$ cat src/rtl/snake_pkg.sv
// Shared snake-game types: heading encoding, coordinate width, reset heading.
package snake_pkg;

  typedef enum logic [1:0] {
    WAY_UP    = 2'd0,
    WAY_DOWN  = 2'd1,
    WAY_LEFT  = 2'd2,
    WAY_RIGHT = 2'd3
  } way_t;

  localparam int   COORD_W   = 7;
  localparam way_t WAY_RESET = WAY_RIGHT;

  // Up/down and left/right differ only in the low bit.
  function automatic way_t opposite(input way_t w);
    return way_t'({w[1], ~w[0]});
  endfunction

endpackage

$ cat src/rtl/set_head_if.sv
// Head-step bus: current heading/buttons/head in, registered new heading/head out.
interface set_head_if;
  import snake_pkg::*;

  way_t               way;
  logic [3:0]         push;
  logic [COORD_W-1:0] head_x;
  logic [COORD_W-1:0] head_y;
  way_t               new_way;
  logic [COORD_W-1:0] new_head_x;
  logic [COORD_W-1:0] new_head_y;

  modport master (
    output way, push, head_x, head_y,
    input  new_way, new_head_x, new_head_y
  );

  modport slave (
    input  way, push, head_x, head_y,
    output new_way, new_head_x, new_head_y
  );
endinterface

$ cat src/rtl/set_head_way_select.sv
// Combinational heading select: one-hot active-low button decode with reversal veto.
module way_select
  import snake_pkg::*;
(
  input  way_t       way,
  input  logic [3:0] push,
  output way_t       way_new
);

  logic [3:0] pressed;
  logic       one_hot;
  way_t       req;

  always_comb begin
    pressed = ~push;
    one_hot = (pressed != 4'b0000) && ((pressed & (pressed - 4'd1)) == 4'b0000);
    req     = way;
    unique case (pressed)
      4'b0001: req = WAY_UP;
      4'b0010: req = WAY_DOWN;
      4'b0100: req = WAY_LEFT;
      4'b1000: req = WAY_RIGHT;
      default: req = way;
    endcase

    way_new = way;
    if (one_hot && (req != opposite(way)))
      way_new = req;
  end

endmodule

$ cat src/rtl/set_head.sv
// Snake head step: select heading, clamp head, step one cell, register outputs.
// Define SET_HEAD_WRAP_EN to wrap at the playfield edges instead of saturating.
module set_head
  import snake_pkg::*;
#(
  parameter int GRID_W = 64,
  parameter int GRID_H = 48
) (
  input  logic       clk,
  input  logic       rst,
  set_head_if.slave  bus
);

`ifdef SET_HEAD_WRAP_EN
  localparam bit WRAP = 1'b1;
`else
  localparam bit WRAP = 1'b0;
`endif

  localparam logic [7:0] X_MAX = 8'(GRID_W - 1);
  localparam logic [7:0] Y_MAX = 8'(GRID_H - 1);

  way_t       way_w;
  logic [7:0] x_c;
  logic [7:0] y_c;
  logic [7:0] x_n;
  logic [7:0] y_n;

  way_select u_way_select (
    .way     (bus.way),
    .push    (bus.push),
    .way_new (way_w)
  );

  always_comb begin
    x_c = {1'b0, bus.head_x};
    y_c = {1'b0, bus.head_y};
    if (x_c > X_MAX) x_c = X_MAX;
    if (y_c > Y_MAX) y_c = Y_MAX;

    x_n = x_c;
    y_n = y_c;
    unique case (way_w)
      WAY_UP: begin
        if (y_c == 8'd0) y_n = WRAP ? Y_MAX : 8'd0;
        else             y_n = y_c - 8'd1;
      end
      WAY_DOWN: begin
        if (y_c == Y_MAX) y_n = WRAP ? 8'd0 : Y_MAX;
        else              y_n = y_c + 8'd1;
      end
      WAY_LEFT: begin
        if (x_c == 8'd0) x_n = WRAP ? X_MAX : 8'd0;
        else             x_n = x_c - 8'd1;
      end
      WAY_RIGHT: begin
        if (x_c == X_MAX) x_n = WRAP ? 8'd0 : X_MAX;
        else              x_n = x_c + 8'd1;
      end
      default: begin
        x_n = x_c;
        y_n = y_c;
      end
    endcase
  end

  always_ff @(posedge clk) begin
    if (rst) begin
      bus.new_way    <= WAY_RESET;
      bus.new_head_x <= '0;
      bus.new_head_y <= '0;
    end else begin
      bus.new_way    <= way_w;
      bus.new_head_x <= x_n[COORD_W-1:0];
      bus.new_head_y <= y_n[COORD_W-1:0];
    end
  end

endmodule

$ cat src/flat_wrapper.sv
// flat-port wrapper written by rule: the top's interface ports become plain ports
module set_head_flat import snake_pkg::*;
#(
  parameter int GRID_W = 64,
  parameter int GRID_H = 48
)
  (clk, rst, bus_way, bus_push, bus_head_x, bus_head_y, bus_new_way, bus_new_head_x, bus_new_head_y);
  set_head_if bus_i ();
  input  logic clk;
  input  logic rst;
  input wire logic [$bits(bus_i.way)-1:0] bus_way;
  input wire logic [$bits(bus_i.push)-1:0] bus_push;
  input wire logic [$bits(bus_i.head_x)-1:0] bus_head_x;
  input wire logic [$bits(bus_i.head_y)-1:0] bus_head_y;
  output wire logic [$bits(bus_i.new_way)-1:0] bus_new_way;
  output wire logic [$bits(bus_i.new_head_x)-1:0] bus_new_head_x;
  output wire logic [$bits(bus_i.new_head_y)-1:0] bus_new_head_y;
  assign bus_i.way = bus_way;
  assign bus_i.push = bus_push;
  assign bus_i.head_x = bus_head_x;
  assign bus_i.head_y = bus_head_y;
  assign bus_new_way = bus_i.new_way;
  assign bus_new_head_x = bus_i.new_head_x;
  assign bus_new_head_y = bus_i.new_head_y;
  set_head #(.GRID_W(GRID_W), .GRID_H(GRID_H)) u_core (.clk(clk), .rst(rst), .bus(bus_i));
endmodule
$ cat config.mk
export PLATFORM = asap7
export DESIGN_NAME = set_head_flat
export DESIGN_NICKNAME = d
export VERILOG_FILES = /design/src/rtl/snake_pkg.sv /design/src/rtl/set_head_if.sv /design/src/rtl/set_head_way_select.sv /design/src/rtl/set_head.sv /design/src/flat_wrapper.sv
export SDC_FILE = /design/constraint.sdc
export NUM_CORES = 1
export LEC_CHECK = 0
export ABC_AREA = 0
export BUFFER_PORTS_ARGS = -buffer_cell BUFx2_ASAP7_75t_R
export CORE_MARGIN = 1
export CORE_UTILIZATION = 40
export CORNER = BC
export DETAILED_ROUTE_END_ITERATION = 8
export GPL_ROUTABILITY_DRIVEN = 0
export SLEW_MARGIN = 15
export SYNTH_ARGS = -nofsm -noshare
export SYNTH_HDL_FRONTEND = slang
export SYNTH_SLANG_ARGS = --single-unit
export TNS_END_PERCENT = 30
$ cat constraint.sdc
# times in ps, capacitances in fF
create_clock -name clk -period 433 [get_ports clk]
set_clock_uncertainty 15 [all_clocks]
set_input_delay 21.65 -clock clk [delete_from_list [all_inputs] [get_ports clk]]
set_output_delay 21.65 -clock clk [all_outputs]
set_load 3 [all_outputs]
# Word-level counts from Yosys, hierarchy flattened
# Index checks and enable logic that the tools add are counted.
# Widths: inputs -> output; s select.
dict set report word_totals {
  regBits 16
  latch_bits 0
  ram_bits 0
  romBits 0
  out_inout_bits 16
  wordCells 40
  memories 0
}
dict set report op_classes {
  add_sub_neg 5
  multipliers 0
  n_div 0
  order_cmp 2
  eq_ne 10
  n_shift 0
  n_mux 10
  bitwise_logic 3
  n_reduce_logical 7
}
# op n
set ops {}
lappend ops {{$mux 7} 6}
lappend ops {{$pmux 7 s2} 2}
lappend ops {{$logic_not 8->1} 2}
lappend ops {{$add 7x1->7 const B} 2}
lappend ops {{$eq 7x6->1 const B} 2}
lappend ops {{$gt 7x6->1 const B} 2}
lappend ops {{$sub 7x1->7 const B} 2}
lappend ops {{$pmux 2 s4} 1}
lappend ops {{$and 4x4->4} 1}
lappend ops {{$eq 2x2->1 const B} 2}
lappend ops {{$eq 4x1->1 const B} 1}
lappend ops {{$eq 4x2->1 const B} 1}
lappend ops {{$eq 4x3->1 const B} 1}
lappend ops {{$eq 4x4->1 const B} 1}
lappend ops {{$logic_not 4->1} 1}
lappend ops {{$not 4->4} 1}
lappend ops {{$reduce_bool 4->1} 1}
lappend ops {{$sub 4x1->4 const B} 1}
lappend ops {{$eq 2x1->1 const B} 1}
lappend ops {{$logic_and 1x1->1} 2}
lappend ops {{$logic_not 2->1} 1}
lappend ops {{$mux 2} 1}
lappend ops {{$ne 2x2->1} 1}
lappend ops {{$not 1->1} 1}

# Logic depth before layout (Yosys ltp)
# Gate-level depths: netlist of the first run.
dict set report depth {
  word_depth 9
  depth_mapped 8
  ltp_nobuf 6
}

# By module
# A second synthesis of the first run with hierarchy kept.
dict set report unflattened {
  cells_unflattened 174
  area_unflattened_um2 18.867
}
# mod instances cells_per_inst area_per_inst_um2
set by_module_without_submodules {}
lappend by_module_without_submodules {set_head 1 157 17.306}
lappend by_module_without_submodules {way_select 1 17 1.560}

# Least setup slack after synthesis of the first run
# Ideal clock, no wire load.
dict set report synth_timing {
  path_kind {input -> register}
  startpoint {input bus_push[2]}
  endpoint {register, netlist name u_core.bus.new_head_y[4]}
  t_arrival_ps 168.7
  required_ps 402.8
  slack_ps 234.2
  stages 8
  path_buffers 2
  cell_sequence {BUFx6f OA211x2 NOR2x2 OR3x1 BUFx6f AND3x4 AND5x1 OA31x2}
}
dict set report synth_between {
  elab_chain_cells 9
  elab_cells_between_ends 17
}
# element line
set synth_lines {}
lappend synth_lines {{start, declared} flat_wrapper.sv:12} ;# input wire logic [$bits(bus_i.push)-1:0] bus_push;
lappend synth_lines {{$not 4->4 *} set_head_way_select.sv:15} ;# pressed = ~push;
lappend synth_lines {{$sub 4x1->4} set_head_way_select.sv:16} ;# one_hot = (pressed != 4'b0000) && ((pressed & (pressed - 4'd1)) == 4'b0000);
lappend synth_lines {{$and 4x4->4} set_head_way_select.sv:16}
lappend synth_lines {{$logic_not 4->1} set_head_way_select.sv:16}
lappend synth_lines {{$logic_and 1x1->1} set_head_way_select.sv:16}
lappend synth_lines {{$logic_and 1x1->1} set_head_way_select.sv:27} ;# if (one_hot && (req != opposite(way)))
lappend synth_lines {{$mux 2 *} set_head_way_select.sv:27}
lappend synth_lines {{$eq 2x1->1 / $logic_not 2->1 (equally long branches)} set_head.sv:43} ;# unique case (way_w)
lappend synth_lines {{$pmux 7 s2 *} set_head.sv:43}
# Every way passes the cells marked *; elsewhere a longest branch is shown, timed or not.
# A chain may end at the register's enable or synchronous reset.

# Final worst setup path of the first run
dict set report layout_timing {
  startpoint {input bus_push[0]}
  endpoint {register, netlist name u_core.bus.new_head_y[1]}
}
dict set report layout_between {
  elab_chain_cells 9
  elab_cells_between_ends 17
}
# element line
set layout_lines {}
lappend layout_lines {{$not 4->4 *} set_head_way_select.sv:15}
lappend layout_lines {{$sub 4x1->4} set_head_way_select.sv:16}
lappend layout_lines {{$and 4x4->4} set_head_way_select.sv:16}
lappend layout_lines {{$logic_not 4->1} set_head_way_select.sv:16}
lappend layout_lines {{$logic_and 1x1->1} set_head_way_select.sv:16}
lappend layout_lines {{$logic_and 1x1->1} set_head_way_select.sv:27}
lappend layout_lines {{$mux 2 *} set_head_way_select.sv:27}
lappend layout_lines {{$eq 2x1->1 / $logic_not 2->1 (equally long branches)} set_head.sv:43}
lappend layout_lines {{$pmux 7 s2 *} set_head.sv:43}
# Marked as above.

==> impl.org, run 1 <==
** Run status
- The run finished with clean final reports.

** Timing
- The worst path meets setup with between 200 and 250 ps of slack.
- For this run, the top clock speed supported by timing is 5.109 GHz.
- Unrepaired setup endpoints after global routing :: false
- Final period util :: 45.21%
- Final Hold Fails :: 0
- Tightest slew margin relative to the limit :: between 80% and 90%
- Across all hold checks on the routed design, the worst slack comes to 3.444 ps.
- Post-layout min period :: between 150 and 200 ps
- Setup violation total in the final timing report :: 0
- Max-slew violation total from the final report :: 0
- For the pin with the worst max-slew slack, the measured transition is 62.15 ps.
- In the final timing run, aggregate negative setup slack is 0 ps.

** Global routing
- Total global-route track usage :: 5.857%
- The via count of the first global-routing pass was 1514.
- The first global-routing pass estimated 632 um of wire.
- For this run the aggregate overflow at the end of global routing stands at 0.
- Entering global routing, the biggest net connects 16 pins.

** Cells and area
- Compared with the post-synthesis result, the final layout area differs by 17.76%.
- At the end of the flow, the number of nets in the layout was between 200 and 250.
- Counting the fill cells in the layout gives 260.
- The library cell used most frequently in the layout, excluding fill and tap cells, is BUFx2_ASAP7_75t_R.
- The top cell types in the final layout, fill and taps aside, are BUFx2_ASAP7_75t_R, INVx1_ASAP7_75t_R, DFFHQNx1_ASAP7_75t_R.
- The count of cells in the finished layout, fillers not included, comes to 260.
- 0 antenna diodes ended up in the layout.
- Area occupied by multi-input gates :: around 14 um^2
- The post-route netlist has 43.27% of its cells at a drive strength greater than 1.
- Storage element area :: 4.082 um^2

** Clocking
- Maximum number of buffers from clock root to sink :: 2
- TritonCTS built the clock tree.
- Number of buffers added to fix hold violations after cts :: 2
- H-tree depth :: 1
- Clock tree root buffer cell :: BUFx2_ASAP7_75t_R
- CTS Buf Count :: 3
- In this run, post-CTS repair resized a total of 0 instances.
- CTS saw 14 sinks.
- Clock slew at reported path FFs :: 15 ps
- Post-CTS setup buffer count :: 0

** Placement
- PortBufs :: 35
- Post-placement setup slack :: 199.6 ps
- After detailed placement, the design holds a cell count of about 260.
- Detailed-placement wirelength estimate :: 322.7 um

** Yosys
- Summing every instance area after synthesis gives ~20 um^2.
- Among all flip-flop cells after synthesis, the most frequent one is DFFHQNx1_ASAP7_75t_R.
- Post-synth ARST share :: 0%
- After synthesis the netlist holds a flip-flop and latch count of 14.
- Instance count of the mapped netlist :: 177
- In this run the mean area of a mapped cell was around 0.11 um^2.
- Unique masters post-synth :: 34
- For this run, the number of Yosys warnings is 1.
- Share of synthesized area occupied by flip-flops and latches :: 20.22%

** Pwr
- Power density normalized to cell area :: 6261 nW/um^2
- Of the total power, the clock network draws 15.4%.
- Combinational logic is responsible for 47.3% of the overall power.
- Sequential cells account for 37.3% of the total power.
- IR analysis of the VDD net gives a maximum drop of ~870 uV.
- For this design the static power due to leakage is between 10 and 15 nW.
- Net switching is 34.94% of the power.
- Overall power consumption after layout is estimated at roughly 150 uW.
- The analysis attributes to net switching a power of roughly 52 uW.
- Total internal power :: 96.84 uW

** Floorplanning
- For this configuration, the core starts out at a cell density of 40.66%.
- During I/O placement, the number of pins put on the boundary was 38.
- In this run the horizontal extent of the chip is 9.105 um.
- Area enclosed by the die boundary :: roughly 83 um^2
- The core region is 49.66 um^2.
- Number of rows created at floorplan :: 26
- The floorplan step set the die height to 9.105 um.

** Critical path
- At the worst endpoint, the required time is around 440 ps.
- Endpoint class of the critical path :: register
- STA classifies the critical path startpoint as an input pin.
- Launch point of the critical path :: bus_push[0]
- Worst Path Max Fanout :: 10
- The most critical setup path has its endpoint at u_core.bus.new_head_y[1].
- STA puts the critical path data arrival time at 203 ps.
- Worst setup path category :: in2reg

** Routing
- Residual DRC count :: 0
- After detailed routing, the average wire length per cell comes to 1.431 um.
- Detailed-route via count :: 1582
- Wirelength, routed :: 372 um
- The first detailed-routing pass took 2 iterations.
- Drt via density :: approximately 6.1
- Residual antenna-violating net count after detailed routing :: 0
- For this block, the initial DRC count from the detailed router was 38.

** Job
- Max-cap check violation count :: 0

** Worst hold path
- The min-delay analysis places its worst path in the category in2reg.
==> power groups by stage <==
stage	Combinational, mW	Sequential (mW)	Clock [mW]
after floorplan	0.0561	0.0570	0
after global placement	0.0697	0.0571	0
after detailed placement	0.0703	0.0571	0
after CTS	0.0707	0.0556	0.0234
after global routing	0.0737	0.0557	0.0245
final	0.0704	0.0555	0.0229
==> cell families (layout without fill, tap and decap cells) <==
kind of cell,Yosys count,count (layout),synth area share [%]
compound gates,62,62,36.46
simple gates,56,56,27.29
buf+inv,37,67,10.25
flops,14,14,20.22
xor+xnor,7,7,5.560
other cells,1,2,0.2166
==> synthesized netlist by cell type (3+ instances only) <==
library cell / instances / area share (%)
INVx1_ASAP7_75t_R: 27 / 5.8
OAI21x1_ASAP7_75t_R: 11 / 6.4
OA21x2_ASAP7_75t_R: 11 / 5.6
AND2x2_ASAP7_75t_R: 10 / 4.3
OR2x2_ASAP7_75t_R: 5 / 2.2
AO32x1_ASAP7_75t_R: 4 / 2.3
NOR2x1_ASAP7_75t_R: 5 / 2.2
NAND2x1_ASAP7_75t_R: 9 / 3.9
OR4x1_ASAP7_75t_R: 4 / 2.0
XNOR2x2_ASAP7_75t_R: 5 / 4.0
AO31x2_ASAP7_75t_R: 3 / 3.5
DFFHQNx1_ASAP7_75t_R: 14 / 20
AND3x1_ASAP7_75t_R: 6 / 2.6
AO21x1_ASAP7_75t_R: 13 / 5.6
OA211x2_ASAP7_75t_R: 6 / 3.5
BUFx2_ASAP7_75t_R: 7 / 2.5
OR3x1_ASAP7_75t_R: 5 / 2.2
AO22x1_ASAP7_75t_R: 4 / 2.6
AOI21x1_ASAP7_75t_R: 6 / 3.5
==> worst max-delay path, cell delays in order <==
cell and delay [ps]:
BUFx2_ASAP7_75t_R 17, XOR2x2_ASAP7_75t_R 29, AND2x2_ASAP7_75t_R 17, OR3x1_ASAP7_75t_R 35
AND4x2_ASAP7_75t_R 40, AO32x1_ASAP7_75t_R 21, OA31x2_ASAP7_75t_R 21
==> cell type report <==
class                           count  area share [%]
Tie cell                            2          0.3679
Inverter                           27           4.966
Tap cell                           52           6.376
Sequential cell                    14           17.17
Clock buffer                        3          0.9197
Multi-Input combinational cell    125           58.86
Timing Repair Buffer               37           11.34
==> layer usage <==
metal | global-route usage (%) | vias up | wire [um]
M1 | - | 677 | -
M2 | 12.86 | 813 | 144
M3 | 11.63 | 71 | 179
M4 | 1.953 | 21 | 33
M5 | 1.933 | 0 | 15
M6 | 0 | 0 | 0
M7 | 0 | - | 0
==> metrics by stage <==
step / area [um^2] / util (%)
2_1_floorplan: 20.24 / -
3_3_place_gp: 23.42 / 47.15
3_5_place_dp: 23.42 / 47.15
4_1_cts: 23.78 / 47.89
5_1_grt: 23.78 / 47.89
6_report: 23.78 / 47.89
==> flip-flops by register name, summed over array words and instances, names as in the netlist <==
name and count:
u_core.bus.new_head_x 6, u_core.bus.new_head_y 6, u_core.bus.new_way 2
==> worst min-delay path by stage <==
stage | cells past startpoint | startpoint | slack (ps) | to
5_1_grt | 3 | bus_head_x[0] | 4 | u_core.bus.new_head_x[0]
3_3_place_gp | 2 | rst | 20 | u_core.bus.new_head_y[2]
4_1_cts | 3 | bus_head_x[0] | 2 | u_core.bus.new_head_x[0]
2_1_floorplan | 1 | rst | 1 | u_core.bus.new_head_y[0]
3_5_place_dp | 2 | rst | 20 | u_core.bus.new_head_y[2]
6_report | 3 | bus_head_x[0] | 3 | u_core.bus.new_head_x[0]
(Power assumes the default switching activity.)
==> run 2: changes to the inputs <==
--- a/config.mk
+++ b/config.mk
@@ -12,6 +12,7 @@
 export CORNER = BC
 export DETAILED_ROUTE_END_ITERATION = 8
 export GPL_ROUTABILITY_DRIVEN = 0
+export PLACE_DENSITY = 0.66
 export SLEW_MARGIN = 15
 export SYNTH_ARGS = -nofsm -noshare
 export SYNTH_HDL_FRONTEND = slang
==> constraint.sdc (replaced) <==
# times in ps, capacitances in fF
create_clock -name clk -period 170 [get_ports clk]
set_clock_uncertainty 15 [all_clocks]
set_input_delay 8.5 -clock clk [delete_from_list [all_inputs] [get_ports clk]]
set_output_delay 8.5 -clock clk [all_outputs]
set_load 3 [all_outputs]
==> run 2 against run 1 <==
  * Utilization grew 7.6 points
  * Sequential share of layout area decreased by 2.4 points
  * Via count increased by 8.2%
  * Sequential power increased to 2.5 times the previous value
  * Critical path depth unchanged
  * Worst hold slack got worse by 0.92 ps
==> impl.org, run 2 (synthesized netlist as in run 1, its figures left out) <==
** Timing
- Final Hold Fails :: 0
- Setup repair after global routing left no endpoint under its margin.
- For the pin with the worst max-slew slack, the measured transition is 53.09 ps.
- Upper clock frequency limit :: 6.182 GHz
- The total count of max-transition violations in the final report came to 0.
- Post-layout min period :: 161.8 ps
- Setup violation total in the final timing report :: 0
- Measured against its own limit, the worst slew margin works out to 83.41%.
- Final period util :: 95.16%
- Setup slack closes at 8.231 ps.

** Global routing
- The first global-routing pass estimated 627 um of wire.
- After global routing the overflow that remains totals 0.
- Number of global-route vias before repair :: 1546
- Total global-route track usage :: 5.784%
- Maximum number of pins on one net before global-route repair :: 15

** Placement
- Post-placement setup slack :: -20.11 ps
- Detailed-placement wirelength estimate :: 329.5 um
- In this run the tool buffered the top-level ports with 35 buffer cells.

** Run status
- Run status :: complete, no violations

** Worst hold path
- Worst hold path startpoint :: bus_head_y[3]
- WHS Path Cells :: 4
- The min-delay analysis places its worst path in the category in2reg.
- Hold Path End :: u_core.bus.new_head_y[3]

** Pwr
- Of the total power, registers draw 32.7%.
- Power density normalized to cell area :: between 15000 and 20000 nW/um^2
- Max rail drop VDD :: roughly 3300 uV
- The share of total power dissipated in the clock network is 17.6%.
- Total internal power :: about 290 uW
- The design draws 431.4 uW.
- Switching power :: 143.1 uW
- Combinational logic burns between 40% and 50% of the power.
- Net switching is 33.16% of the power.
- Leak :: 17.02 nW

** Clocking
- Clock slew at reported path FFs :: 18 ps
- CTS Buf Count :: 3
- The tree is rooted in a BUFx2_ASAP7_75t_R.
- Number of resized instances in the post-cts repair step :: 0
- Post-CTS setup buffer count :: 0
- H-tree depth :: 1
- Maximum number of buffers from clock root to sink :: 2
- CTS tree :: built
- Number of sinks handled by clock tree synthesis :: 14
- Number of buffers added to fix hold violations after cts :: 6

** Critical path
- For this design, the slowest cell found on the critical path is OR3x4_ASAP7_75t_R.
- Arrival time worst endpoint :: 170 ps
- Endpoint class of the critical path :: register
- Worst setup path category :: in2reg
- Worst path required time :: 178 ps
- Longest individual stage delay on the worst path :: 39 ps
- Walking the worst path, the cells encountered are BUFx2 > OA211x2 > OR3x4 > AO21x1 > OA211x2 > AOI21x1 > BUFx2.
- Worst Path Max Fanout :: 8
- Kind of start point of the critical path :: input pin

** Floorplanning
- Area enclosed by the die boundary :: 82.90 um^2
- From bottom edge to top edge, the die measures 9.105 um.
- Initial Utilization :: between 40% and 50%
- Die span in x :: 9.105 um
- Row generation in the floorplan step produced 26 rows.
- For this design the top-level I/O count stands at 38.
- The floorplan step defined a core boundary enclosing 49.66 um^2.

** Job
- Max-cap check violation count :: 0

** Routing
- Residual antenna-violating net count after detailed routing :: 0
- Detailed-route via count :: ~1700
- In the routed design, unresolved DRC markers number 0.
- Routed wire length per instance :: 1.256 um
- Starting DRC count in detailed routing :: 22
- Length of the first detailed-routing pass in iterations :: 2
- M4 wirelength from detailed routing :: around 36 um
- In the routed layout, each cell is associated on average with a via count of 5.684.
- Sum of M3 wire segment lengths after detailed routing :: ~180 um
- Wirelength, routed :: 378 um
- Routed length on M2 :: 151 um

** Cells and area
- Signed area change from the synthesized netlist to the final layout :: 36.54%
- The repair_antennas step left the layout with diodes totalling 0.
- Most common library cell in the layout ignoring fill and taps :: BUFx2_ASAP7_75t_R
- Registers with the highest flip-flop counts :: u_core.bus.new_head_x x6, u_core.bus.new_head_y x6, u_core.bus.new_way x2
- Final layout net count :: between 200 and 300
- The post-route netlist has 53.01% of its cells at a drive strength greater than 1.
- Commonest cells after routing, fill and taps aside :: BUFx2_ASAP7_75t_R, BUFx3_ASAP7_75t_R, INVx1_ASAP7_75t_R
## run 2: changes by cell type in the layout (fill, tap and decap cells not counted), sizes merged
cell and delta:
BUF +41
## run 2: power by group through the flow
stage | combinational, mW | clock [mW] | sequential (mW)
2_1_floorplan | 0.145 | 0 | 0.145
6_report | 0.214 | 0.0759 | 0.141
3_3_place_gp | 0.210 | 0 | 0.145
4_1_cts | 0.215 | 0.0772 | 0.141
3_5_place_dp | 0.211 | 0 | 0.145
5_1_grt | 0.223 | 0.0804 | 0.142
## run 2: worst max-delay path by stage
stage / from / end / slack (ps) / cells after the start
2_1_floorplan: bus_push[2] / u_core.bus.new_head_y[1] / -13 / 8
3_3_place_gp: bus_push[1] / u_core.bus.new_head_x[5] / -19 / 8
3_5_place_dp: bus_push[1] / u_core.bus.new_head_x[5] / -20 / 8
4_1_cts: bus_push[0] / u_core.bus.new_head_y[2] / 10 / 7
5_1_grt: bus_push[1] / u_core.bus.new_head_y[2] / 7 / 7
6_report: bus_push[1] / u_core.bus.new_head_y[2] / 8 / 7
## run 2: worst max-delay path, delay by kind of cell
family / cells / cell delay [ps]
AO/OA/AOI/OAI: 4 / 92
buffers and inverters: 2 / 28
AND/OR/NAND/NOR: 1 / 39
## run 2: area by class of cell
type / count / area (um^2)
fill: 294 / 22.09
multi-input combinational: 125 / 14.17
timing repair buffer: 77 / 6.197
sequential: 14 / 4.082
tap: 52 / 1.516
inverter: 27 / 1.181
clock buffer: 4 / 0.3353
tie: 2 / 0.08748
## run 2: metrics by stage
step	cell area, um^2	hold slack (ps)	cells	TNS (ps)	util, %
final	27.57	2.519	301	0	55.52
after global routing	27.57	3.495	301	0	55.52
after CTS	27.57	2.050	301	0	55.52
after detailed placement	26.80	6.882	291	-142.8	53.96
after global placement	26.80	6.346	291	-131.7	53.96
after floorplan	20.53	-11.77	178	-45.42	-
## run 2: metal layers
layer | part of all wire, % | GRT usage [%]
M2 | 40 | 13.31
M3 | 48 | 11.27
M4 | 9.5 | 2.055
M5 | 2.4 | 1.343
M6 | 0 | 0
M7 | 0 | 0
==> run 3: changes to the inputs <==
--- a/config.mk
+++ b/config.mk
@@ -6,7 +6,7 @@
 export NUM_CORES = 1
 export LEC_CHECK = 0
 export ABC_AREA = 0
-export BUFFER_PORTS_ARGS = -buffer_cell BUFx2_ASAP7_75t_R
+export BUFFER_PORTS_ARGS = -buffer_cell BUFx3_ASAP7_75t_R
 export CORE_MARGIN = 1
 export CORE_UTILIZATION = 40
 export CORNER = BC
==> run 3 against run 2 <==
  * Clock-buffer cell count unchanged
  * First-iteration DRC count up 45%
  * Design area up 1.3%
  * Critical path depth up 2
  * Critical path type unchanged
  * Largest power group unchanged
==> impl.org, run 3 (synthesized netlist as in run 1, its figures left out) <==
** Run status
- The run finished with clean final reports.

** Routing
- Length of the first detailed-routing pass in iterations :: 2
- Wirelength, routed :: 372 um
- Drt via density :: 5.599
- Routed wire length per instance :: approximately 1.2 um
- Across all layers, the routed design uses approximately 1700 vias.
- In this run, the number of DRC markers left after iteration 0 of detailed routing was 32.
- Highest Signal Layer :: M5
- M4 wirelength from detailed routing :: ~35 um
- Residual DRC count :: 0
- After detailed routing, the M3 layer carries 172 um of wire.
- The detail route stage leaves a number of antenna-violating nets equal to 0.
- For this block, wires on M2 add up to between 150 and 200 um.

** Pwr
- Combinational logic is responsible for 50.6% of the overall power.
- Power density normalized to cell area :: roughly 16000 nW/um^2
- Pwr Total :: 439.9 uW
- The internal portion of the total power is 296.4 uW.
- Max rail drop VDD :: roughly 3000 uV
- Of the total power, the clock network draws 17.3%.
- Summed over all nets, the switching power comes to approximately 140 uW.
- Sequential Power Share :: 32.1%
- Net switching is 32.63% of the power.
- Leak :: roughly 18 nW

** Cells and area
- Relative to the synthesized area, the layout overhead comes to 38.34%.
- For this run, the number of standard cells in the final layout without fillers is 299.
- Storage element area :: 4.082 um^2
- Number of antenna repair diodes :: 0
- The library cell used most frequently in the layout, excluding fill and tap cells, is BUFx3_ASAP7_75t_R.
- Share of post-route cells with drive strength above 1 :: 52.63%
- Summing all multi-input logic gate instances after layout gives 14.17 um^2.
- Final layout net count :: 270
- Registers with the highest flip-flop counts :: u_core.bus.new_head_x x6, u_core.bus.new_head_y x6, u_core.bus.new_way x2
- Total of fill cells in the finished design :: 279
- Commonest cells after routing, fill and taps aside :: BUFx3_ASAP7_75t_R, INVx1_ASAP7_75t_R, DFFHQNx1_ASAP7_75t_R
- Post-route cell area :: 27.94 um^2

** Placement
- PortBufs :: 35
- Post-placement setup slack :: -17.04 ps
- Inst Count DP :: 287
- Area of placed instances :: 27.02 um^2
- The wire-length estimate of the detail-placed layout is 325.9 um.

** Clocking
- CTS Buf Count :: 3
- Number of sinks handled by clock tree synthesis :: 14
- In this run the clock root is driven by a BUFx2_ASAP7_75t_R.
- Maximum number of buffers from clock root to sink :: 2
- Post-CTS repair changed the size of 0 cells.
- CTS tree :: built
- Buffers added to address setup during post-CTS repair amount to 0.
- CTS built an H-tree with a depth of 1.
- After clock tree synthesis, the clock-pin slew on the worst setup and hold paths is 18 ps.
- Buffers inserted to repair hold after CTS numbered 8.

** Global routing
- Grt ovf :: 0
- Total global-route track usage :: 6.083%
- Maximum number of pins on one net before global-route repair :: 15
- Wire length of the first global-routing pass :: between 600 and 700 um
- Number of global-route vias before repair :: 1637

** Job
- Max-cap check violation count :: 0

** Timing
- Unrepaired setup endpoints after global routing :: false
- Max-slew violation total from the final report :: 0
- Upper clock frequency limit :: 6.614 GHz
- Post-layout min period :: around 150 ps
- Adding up every negative setup slack in the final design gives 0 ps.
- At the pin with the least slew margin, the transition time is 53.78 ps.
- In the finished design, the share of the clock period the worst path needs comes to between 80 and 90%.
- Final worst slack :: roughly 19 ps
- Measured against its own limit, the worst slew margin works out to 83.19%.
- The final hold violation count came to 0.
- Setup violations remaining at the end of the flow were counted as 0.

** Floorplanning
- The initial utilization of the core area, before any placement, comes to 40.66%.
- Area enclosed by the die boundary :: about 83 um^2
- Core area :: 49.66 um^2
- Number of rows created at floorplan :: 26
- From bottom edge to top edge, the die measures around 9 um.
- The die is 9.105 um wide.
- Number of top-level pins :: 38

** Critical path
- Slowest library cell on the worst path :: OA211x2_ASAP7_75t_R
- Kind of start point of the critical path :: input pin
- STA puts the critical path data required time at 178 ps.
- Worst setup path category :: in2reg
- On the worst path, the slowest cell contributes a delay of 31 ps.
- Worst Path Max Fanout :: 5
- Worst-path cell chain :: BUFx3 > OA211x2 > NOR2x2 > NOR3x1 > BUFx3 > OA211x2 > AO21x1 > AOI21x1 > BUFx2
- Endpoint class of the critical path :: register
- Data arrives at the worst endpoint at roughly 160 ps.
- Launch point of the critical path :: bus_push[0]

** Worst hold path
- In this run the most critical hold path is launched from bus_head_x[2].
- Hold Path Class :: in2reg
## run 3: cell count changes in the layout (fill, tap and decap cells not counted), sizes merged
cell / delta
BUF: -2
## run 3: stage by stage
| step | hold slack, ps | utilization (%) |
|---|---|---|
| after floorplan | -11.77 | - |
| after CTS | 4.479 | 56.25 |
| after detailed placement | 4.426 | 54.40 |
| after global routing | 4.955 | 56.25 |
| after global placement | 3.619 | 54.40 |
| final | 5.561 | 56.25 |
## run 3: cell type report
type / instances / area share, %
inverter: 27 / 4.228
tap: 52 / 5.428
sequential: 14 / 14.61
multi-input combinational: 125 / 50.73
timing repair buffer: 75 / 23.49
clock buffer: 4 / 1.200
tie: 2 / 0.3132
## run 3: metal layers
layer / up-vias / global-route usage (%)
M7: - / 0
M6: 0 / 0
M5: 0 / 1.880
M4: 21 / 1.953
M3: 72 / 11.83
M2: 827 / 13.82
M1: 754 / -
## run 3: path summary, 6_finish.rpt
| path | end | cells after the start |
|---|---|---|
| worst max-delay path | u_core.bus.new_head_y[0] | 9 |
| worst min-delay path | u_core.bus.new_head_x[2] | 5 |
## run 3: power by group through the flow
stage	logic, mW	registers [mW]	clock network (mW)
floorplan	0.145	0.145	0
global placement	0.218	0.145	0
detailed placement	0.219	0.145	0
CTS	0.224	0.141	0.0775
global route	0.232	0.142	0.0818
finish	0.222	0.141	0.0762
## run 3: critical path: cells and delay by family
| kind | cells | cell delay [ps] |
|---|---|---|
| buf+inv | 3 | 45 |
| compound gates | 4 | 77 |
| simple gates | 2 | 28 |
